--- config.mk ---
export PLATFORM = asap7
export DESIGN_NAME = uart_tx_arbiter
export DESIGN_NICKNAME = d
export VERILOG_FILES = /design/src/rtl/uart_tx_arbiter_pkg.sv /design/src/rtl/uart_rr_picker.sv /design/src/rtl/uart_tx_arbiter.sv
export SDC_FILE = /design/constraint.sdc
export NUM_CORES = 1
export LEC_CHECK = 0
export BUFFER_PORTS_ARGS = -buffer_cell BUFx2_ASAP7_75t_R
export CAP_MARGIN = 25
export CORE_UTILIZATION = 48
export CORNER = TC
export CTS_CLUSTER_SIZE = 30
export DETAILED_ROUTE_END_ITERATION = 12
export PLACE_DENSITY_LB_ADDON = 0.25
export SLEW_MARGIN = 20
export SYNTH_ARGS = -nofsm -noshare
export SYNTH_HDL_FRONTEND = slang
export SYNTH_HIERARCHICAL = 1
export SYNTH_MINIMUM_KEEP_SIZE = 0
export SYNTH_SLANG_ARGS = --single-unit
export TNS_END_PERCENT = 100
--- constraint.sdc ---
# times in ps, capacitances in fF
create_clock -name sys_clk -period 316 [get_ports sys_clk]
set_input_delay 15.8 -clock sys_clk [delete_from_list [all_inputs] [get_ports sys_clk]]
set_output_delay 15.8 -clock sys_clk [all_outputs]
set_load 5 [all_outputs]
--- src/rtl/uart_tx_arbiter_pkg.sv ---
// rtl/uart_tx_arbiter_pkg.sv - shared types and constants for the UART TX arbiter
package UartArbPack;

  typedef enum logic [1:0] {
    IDLE  = 2'd0,
    TAG   = 2'd1,
    GRANT = 2'd2
  } ArbState;

  // ASCII '0'; the source tag byte is TAG_BASE + requester index
  localparam logic [7:0] TAG_BASE = 8'h30;

endpackage

--- src/rtl/uart_rr_picker.sv ---
// rtl/uart_rr_picker.sv - combinational rotating-priority picker, search starts after last_grant
module uart_rr_picker #(
  parameter int NUM_REQ = 2,
  parameter int IW      = (NUM_REQ > 1) ? $clog2(NUM_REQ) : 1
) (
  input  logic [NUM_REQ-1:0] req,
  input  logic [IW-1:0]      last_grant,
  output logic [NUM_REQ-1:0] pick,
  output logic [IW-1:0]      pick_idx,
  output logic               any
);

  int          cand;
  logic [IW-1:0] cand_idx;

  always_comb begin
    pick     = '0;
    pick_idx = '0;
    any      = 1'b0;
    cand     = 0;
    cand_idx = '0;
    for (int k = 1; k <= NUM_REQ; k++) begin
      cand     = (int'(last_grant) + k) % NUM_REQ;
      cand_idx = IW'(cand);
      if (!any && req[cand_idx]) begin
        any            = 1'b1;
        pick[cand_idx] = 1'b1;
        pick_idx       = cand_idx;
      end
    end
  end

endmodule

--- src/rtl/uart_tx_arbiter.sv ---
// rtl/uart_tx_arbiter.sv - burst-holding round-robin arbiter for the UART TX byte channel
// Define UART_ARB_TAG_EN to prefix each burst with an ASCII source-tag byte.
module uart_tx_arbiter
  import UartArbPack::*;
#(
  parameter int NUM_REQ       = 2,
  parameter int MAX_BURST     = 64,
  parameter int STALL_TIMEOUT = 16
) (
  input  logic                 sys_clk,
  input  logic                 rst,
  input  logic [NUM_REQ-1:0]   req_valid,
  input  logic [NUM_REQ*8-1:0] req_data,
  input  logic [NUM_REQ-1:0]   req_last,
  output logic [NUM_REQ-1:0]   req_ready,
  output logic                 tx_valid,
  output logic [7:0]           tx_data,
  input  logic                 tx_ready,
  output logic [NUM_REQ-1:0]   grant,
  output logic                 busy
);

  localparam int              IW        = $clog2(NUM_REQ);
  localparam int              SW        = $clog2(STALL_TIMEOUT + 1);
  localparam logic [8:0]      BURST_END = 9'(MAX_BURST - 1);
  localparam logic [SW-1:0]   STALL_LIM = SW'(STALL_TIMEOUT);

  ArbState              state_q, state_d;
  logic [NUM_REQ-1:0]   grant_q, grant_d;
  logic [IW-1:0]        owner_q, owner_d;
  logic [IW-1:0]        last_grant_q, last_grant_d;
  logic [8:0]           byte_cnt_q, byte_cnt_d;
  logic [SW-1:0]        stall_q, stall_d;

  logic [NUM_REQ-1:0]   pick;
  logic [IW-1:0]        pick_idx;
  logic                 any_req;

  logic                 own_valid;
  logic                 own_last;
  logic [7:0]           own_data;
  logic                 xfer;
  logic [SW-1:0]        stall_inc;
  logic                 burst_done;
  logic                 stall_done;

  uart_rr_picker #(
    .NUM_REQ (NUM_REQ),
    .IW      (IW)
  ) u_picker (
    .req        (req_valid),
    .last_grant (last_grant_q),
    .pick       (pick),
    .pick_idx   (pick_idx),
    .any        (any_req)
  );

  assign own_valid  = req_valid[owner_q];
  assign own_last   = req_last[owner_q];
  assign own_data   = req_data[{owner_q, 3'b000} +: 8];
  assign xfer       = (state_q == GRANT) && own_valid && tx_ready;
  assign stall_inc  = stall_q + 1'b1;
  // last and the length cap can coincide on one transfer; either closes the burst once
  assign burst_done = xfer && (own_last || (byte_cnt_q == BURST_END));
  assign stall_done = (state_q == GRANT) && !own_valid && (stall_inc == STALL_LIM);

  always_ff @(posedge sys_clk) begin
    if (rst) begin
      state_q      <= IDLE;
      grant_q      <= '0;
      owner_q      <= '0;
      last_grant_q <= IW'(NUM_REQ - 1);
      byte_cnt_q   <= '0;
      stall_q      <= '0;
    end else begin
      state_q      <= state_d;
      grant_q      <= grant_d;
      owner_q      <= owner_d;
      last_grant_q <= last_grant_d;
      byte_cnt_q   <= byte_cnt_d;
      stall_q      <= stall_d;
    end
  end

  always_comb begin
    state_d      = state_q;
    grant_d      = grant_q;
    owner_d      = owner_q;
    last_grant_d = last_grant_q;
    byte_cnt_d   = byte_cnt_q;
    stall_d      = stall_q;
    case (state_q)
      IDLE: begin
        if (any_req) begin
          grant_d    = pick;
          owner_d    = pick_idx;
          byte_cnt_d = '0;
          stall_d    = '0;
`ifdef UART_ARB_TAG_EN
          state_d    = TAG;
`else
          state_d    = GRANT;
`endif
        end
      end
`ifdef UART_ARB_TAG_EN
      TAG: begin
        if (tx_ready) begin
          state_d = GRANT;
        end
      end
`endif
      GRANT: begin
        stall_d = own_valid ? '0 : stall_inc;
        if (xfer) begin
          byte_cnt_d = byte_cnt_q + 9'd1;
        end
        if (burst_done || stall_done) begin
          state_d      = IDLE;
          grant_d      = '0;
          last_grant_d = owner_q;
          byte_cnt_d   = '0;
          stall_d      = '0;
        end
      end
      default: begin
        state_d = IDLE;
        grant_d = '0;
      end
    endcase
  end

  always_comb begin
    tx_valid  = 1'b0;
    tx_data   = 8'h00;
    req_ready = '0;
    case (state_q)
`ifdef UART_ARB_TAG_EN
      TAG: begin
        tx_valid = 1'b1;
        tx_data  = TAG_BASE + 8'(owner_q);
      end
`endif
      GRANT: begin
        tx_valid  = own_valid;
        tx_data   = own_data;
        req_ready = grant_q & {NUM_REQ{tx_ready}};
      end
      default: begin
        tx_valid  = 1'b0;
      end
    endcase
  end

  assign grant = grant_q;
  assign busy  = (state_q != IDLE);

endmodule

==> results of run 1 <==
## critical path: cells and delay by family (launching register included)
| family | cells | cell delay, ps |
|---|---|---|
| and+or+nand+nor | 4 | 144 |
| AOI/OAI and AO/OA | 2 | 44 |
| buffers and inverters | 1 | 25 |
| DFF | 1 | 79 |
## what timing repair did
item / in CTS / in global routing
hold buffers: 1 / 0
pin swaps: 0 / 1
gates cloned: 0 / 1
setup buffers: 0 / 1
endpoints found under the hold margin: 7 / 0
setup endpoints to repair: 3 / 5
resized for setup: 1 / 1
## final timing paths
check                           cells past startpoint  slack [ps]       endpoint     startpoint
worst max register to register                      7           9  byte_cnt_q[8]        owner_q
worst max-delay path                                7           9  byte_cnt_q[8]        owner_q
worst min-delay path                                4           3       grant[1]   req_valid[0]
worst min register to register                      1          52  byte_cnt_q[8]  byte_cnt_q[8]
## layout make-up
type | count | area (sq um) | share of cell area
flip-flops and latches | 19 | 5.55 | 0.225
inverters | 24 | 1.11 | 0.0449
well taps | 44 | 1.28 | 0.0520
multi-input cells | 117 | 11.6 | 0.471
repair buffers | 57 | 4.45 | 0.180
clock buffers | 4 | 0.656 | 0.0266
## state kept, by name, indices dropped and copies added, names as in the netlist
register      count
state_q           1
byte_cnt_q        9
stall_q           5
last_grant_q      1
grant             2
owner_q           1
## metal layers
metal / vias to the layer above / wire [microns] / track usage / part of all wire
M1: 673 / - / - / -
M2: 828 / 134 / 0.137 / 0.35
M6: 0 / 0 / 0 / 0
M7: - / 0 / 0 / 0
M3: 105 / 186 / 0.139 / 0.49
M4: 21 / 42 / 0.0341 / 0.11
M5: 0 / 20 / 0.0268 / 0.052
## per-stage QoR
step / total power, mW / setup TNS [ps] / hold slack [ps] / instances
4_1_cts: 0.201 / 0 / 2.93 / 263
5_1_grt: 0.206 / 0 / 5.95 / 265
3_3_place_gp: 0.136 / 0 / 52.6 / 258
6_report: 0.202 / 0 / 3.12 / 265
2_1_floorplan: 0.121 / 0 / 38.9 / 167
3_5_place_dp: 0.137 / -2.76 / 53.6 / 258
## report_power, final
| part | internal [mW] | total [mW] | leakage, nW | switching, mW |
|---|---|---|---|---|
| logic | 0.0301 | 0.0605 | 18.2 | 0.0303 |
| clock network | 0.0411 | 0.0664 | 0.921 | 0.0253 |
| registers | 0.0731 | 0.0749 | 4.23 | 0.00182 |
| total | 0.144 | 0.202 | 23.3 | 0.0574 |
## kinds of logic (layout without fill, tap and decap cells)
group,after synthesis,in the layout
AOI/OAI and AO/OA,47,47
and+or+nand+nor,69,70
DFF,19,19
buffers and inverters,32,85
## layout by cell type (no fill, tap or decap)
cell type,instances
BUFx2,40
INVx1,21
AND2x2,20
BUFx3,20
DFFHQNx1,18
AO21x1,15
OA21x2,14
OR3x1,10
NAND2x1,9
OAI21x1,9
OR4x1,7
NOR2x1,7
OR2x2,5
AOI21x1,5
OA211x2,3
OR5x1,3
AND3x1,2
INVx2,2
INVx3,1
AND4x2,1
NOR3x2,1
NOR3x1,1
AND5x1,1
OR4x2,1
NOR2x2,1
OA33x2,1
BUFx24,1
DFFHQNx2,1
OR2x4,1
==> qor.yml, run 1 <==
min_path:
  hold_path_class: "input port to flip-flop"
logic_synthesis:
  post-synth-top-area-fraction: 0.293
  yosysMostFrequentCell: "INVx1"
  yosysUniqueCellTypes: 27
  yosysSeqAreaShare: 0.293
  synth-xor-area-share: 0
  avgSynthCellArea_sq_um: 0.113
  ys_async_sr_fraction: 0
  syn_inst: 167
  synthFlopType: "DFFHQNx1"
  synth_area_sq_um: 18.9
  synthSimpleGateAreaFrac: 0.349
  yosys_warnings: 33
  synth_comb_area_leader: "simple AND/OR/NAND/NOR gates"
  ys_seq_elements: 19
  yosys-top-cells-area: "DFFHQNx1 (29%), AND2x2 (9.2%), OA21x2 (7.5%)"
  synth_compound_area_frac: 0.257
  synth_area_leader_cell: "DFFHQNx1"
  synthAdderAreaFrac: 0
  syn_nets: 190
  synthTopCellsByCount: "INVx1 (21), AND2x2 (20), DFFHQNx1 (19), AO21x1 (15), OA21x2 (14)"
clocking:
  clockBufferDepth: 2
  path_clk_slew_ps: 37
  cts_tree: "built"
  htreeDepth: 1
  cts_root_buf: "BUFx2"
  clock_sinks: 19
  insertion_delay_ps: 49
  numCtsBuffers: 3
sta:
  rsz0062_at_grt: "no"
  drv_slew: 0
  fin_crit_ps: 307
  fin_skew_ps: 4.74
  timing.final.ws_setup_ps: 8.91
  fin_crit_sh: 0.972
  setup_viol: 0
  max_slew_margin: 0.781
  max_freq_ghz: 3.26
  hold_violations: 0
  tightest_slew_ps: 70.0
detailed_routing:
  drt-initial-drc-count: 26
  vias: 1627
  drc: 0
  first_pass_iters: 2
  ant_nets: 0
  wl_microns: 383
  wl_per_cell_microns: 1.45
  viasPerCell: 6.14
die:
  die-area_sq_um: 68.6
  die_height_microns: 8.28
  pin_count: 37
  fp-row-count: 22
  die_w_microns: 8.28
  core_area_sq_um: 36.9
  start_util: 0.513
setup_path:
  slowest_stage: "DFFHQNx2"
  path_class: "flip-flop to flip-flop"
  crit_path_end_kind: "flip-flop"
  crit_fanout: 8
  slowest_delay_ps: 79
  startpoint_type: "flip-flop"
  crit_required_ps: 351
  cp.arrival_ps: 342
  crit_chain: "NAND2x1 -> OA211x2 -> AND4x2 -> BUFx3 -> NOR2x2 -> OR5x1 -> OAI21x1"
placed_design:
  place_area_sq_um: 23.7
  io_buffers: 36
  place_hpwl_microns: 301
  routabilityCongestion: 0.541
  pre_cts_ws_ps: -1.23
power_and_ir_drop:
  leakagePower_nw: 23.3
  peakVddDrop_uv: 3010
  power_density_mw_per_mm2: 8170
grt:
  grt_overflow_total: 0
  grt_pass1_vias: 1591
  grt_first_pass_wirelength_microns: 621
  grt_usage: 0.0692
  grt_max_degree: 17
job:
  maxCapViolCount: 0
cells_and_area:
  final_core_util: 0.669
  num-nets-final: 245
  drive_gt1_frac: 0.511
  fillers: 204
  areaGrowthSynthToFinish_pct: 30.3
  diodes: 0
  final_area_sq_um: 24.7
run_status:
  status: "finished, final reports clean"
(Power assumes the default switching activity.)
==> run 2: changes to the inputs <==
--- a/config.mk
+++ b/config.mk
@@ -5,8 +5,7 @@
 export SDC_FILE = /design/constraint.sdc
 export NUM_CORES = 1
 export LEC_CHECK = 0
-export BUFFER_PORTS_ARGS = -buffer_cell BUFx2_ASAP7_75t_R
-export CAP_MARGIN = 25
+export BUFFER_PORTS_ARGS = -buffer_cell BUFx3_ASAP7_75t_R
 export CORE_UTILIZATION = 48
 export CORNER = TC
 export CTS_CLUSTER_SIZE = 30
==> qor.yml, run 2 (same netlist as run 1, synthesis figures left out) <==
placed_design:
  routabilityCongestion: 0.533  # -1.4%
  io_buffers: 36  # unchanged
  place_area_sq_um: 24.2  # +2.2%
  place_hpwl_microns: 314  # +4.2%
  pre_cts_ws_ps: -1.09  # +0.137 ps
clocking:
  clockBufferDepth: 2  # unchanged
  insertion_delay_ps: 50  # about the same
  numCtsBuffers: 3  # unchanged
  clock_sinks: 19  # unchanged
  cts_root_buf: "BUFx2"
  htreeDepth: 1  # unchanged
  cts_tree: "built"
  path_clk_slew_ps: 37  # about the same
sta:
  rsz0062_at_grt: "no"
  fin_crit_ps: 303  # -4.29 ps
  setup_viol: 0  # unchanged
  tightest_slew_ps: 59.0  # -10.9 ps
  hold_violations: 0  # unchanged
  fin_skew_ps: 5.82  # +1.09 ps
  drv_slew: 0  # unchanged
  max_slew_margin: 0.816  # +0.0342
  fin_crit_sh: 0.958  # -0.0136
  fin_setup_tns_ps: 0  # unchanged
  timing.final.ws_setup_ps: 13.2  # +4.29 ps
  max_freq_ghz: 3.30  # +1.4%
detailed_routing:
  wl_microns: 394  # +2.9%
  drt-initial-drc-count: 23  # -12%
  first_pass_iters: 2  # unchanged
  wl_per_cell_microns: 1.45  # +0.59%
  drc: 0  # unchanged
  viasPerCell: 6.23  # +1.4%
  vias: 1687  # +3.7%
  ant_nets: 0  # unchanged
setup_path:
  startpoint_type: "flip-flop"
  ff2ff_setup_slack_ps: 13  # +4 ps
  crit_required_ps: 351  # about the same
  r2r_cells: 6  # -1
  slowest_stage: "DFFHQNx2"
  crit_chain: "BUFx3 -> OA211x2 -> AND4x2 -> OR4x2 -> OR5x1 -> OAI21x1"
  cp.arrival_ps: 338  # -4 ps
  crit_path_end_kind: "flip-flop"
  crit_family: "simple AND/OR/NAND/NOR gates"
  cp.depth: 6  # -1
  rr_endpoint: "byte_cnt_q[8]"
  crit_fanout: 7  # -1
  timing.rr.start: "owner_q"
  crit_end: "byte_cnt_q[8]"
  path_buf_inv: 1  # unchanged
  critPathLaunch: "owner_q"
  slowest_delay_ps: 82  # +3 ps
  path_class: "flip-flop to flip-flop"
die:
  start_util: 0.513  # unchanged
  core_area_sq_um: 36.9  # unchanged
  fp-row-count: 22  # unchanged
  die_height_microns: 8.28  # unchanged
  die-area_sq_um: 68.6  # unchanged
  die_w_microns: 8.28  # unchanged
  pin_count: 37  # unchanged
run_status:
  status: "finished, final reports clean"
grt:
  grt_pass1_vias: 1598  # +0.44%
  grt_usage: 0.0739  # +0.00471
  grt_max_degree: 17  # unchanged
  grt_overflow_total: 0  # unchanged
  grt_first_pass_wirelength_microns: 663  # +6.8%
cells_and_area:
  fillers: 192  # -5.9%
  largest_register_ffs: 9  # unchanged
  areaGrowthSynthToFinish_pct: 36.0
  drive_gt1_frac: 0.529  # +0.0173
  regMostFlops: "byte_cnt_q"
  final_common_cell: "BUFx3"
  layout_common_cells: "BUFx3 (59), INVx1 (21), AND2x2 (20), DFFHQNx1 (18), AO21x1 (15)"
  final_area_sq_um: 25.7  # +4.3%
  diodes: 0  # unchanged
  num-nets-final: 251  # +2.4%
min_path:
  hold_path_class: "input port to flip-flop"
power_and_ir_drop:
  peakVddDrop_uv: 3700  # +23%
  leakagePower_nw: 25.5  # +9.4%
  power_density_mw_per_mm2: 8060  # -1.4%
job:
  maxCapViolCount: 0  # unchanged
[run 2: changes by cell type in the layout (fill, tap and decap cells not counted)]
cell / change
NAND2x1: -1
BUFx3: +39
NAND2x2: +1
BUFx2: -33
[run 2: worst min-delay path, stage by stage]
cell     delay (ps)
BUFx3            16
INVx2             8
AOI21x1           9
NAND2x1          13
AOI21x1           9
[run 2: timing repair]
item                                   CTS  global route
gates cloned                             0             1
hold buffers                             4             0
setup buffers                            0             4
setup endpoints to repair                3             3
endpoints found under the hold margin    9             0
pin swaps                                0             1
resized for setup                        1             2
[run 2: metal layers]
layer | part of all wire | GRT usage | wire [microns] | vias up
M1 | - | - | - | 685
M2 | 0.33 | 0.141 | 130 | 876
M3 | 0.51 | 0.161 | 201 | 107
M4 | 0.11 | 0.0329 | 42 | 19
M5 | 0.051 | 0.0230 | 20 | 0
M6 | 0 | 0 | 0 | 0
M7 | 0 | 0 | 0 | -
[run 2: worst min path at each step]
| stage | start | end | cells past startpoint |
|---|---|---|---|
| floorplan | rst | stall_q[4] | 3 |
| global placement | rst | stall_q[1] | 2 |
| detailed placement | rst | stall_q[1] | 2 |
| CTS | req_valid[1] | grant[1] | 5 |
| global route | req_valid[1] | grant[1] | 5 |
| finish | req_valid[1] | grant[1] | 5 |
[run 2: final cells by class]
type	count	area [sq um]	share of cell area
Timing Repair Buffer	63	5.45	0.212
Clock buffer	4	0.656	0.0255
Inverter	24	1.11	0.0430
Tap cell	44	1.28	0.0498
Sequential cell	19	5.55	0.216
Multi-Input combinational cell	117	11.7	0.454
[run 2: power breakdown]
group	internal [mW]	switching, mW	total [mW]
Sequential	0.0731	0.00195	0.0750
Combinational	0.0346	0.0309	0.0656
Clock	0.0411	0.0258	0.0669
Total	0.149	0.0586	0.207
[run 2: stage by stage]
step	total power, mW	utilization	std cells	hold WS (ps)
floorplan	0.121	-	167	38.9
global placement	0.139	0.657	258	43.9
detailed placement	0.140	0.657	258	44.3
CTS	0.205	0.683	266	4.64
global route	0.211	0.698	271	8.57
finish	0.207	0.698	271	4.31
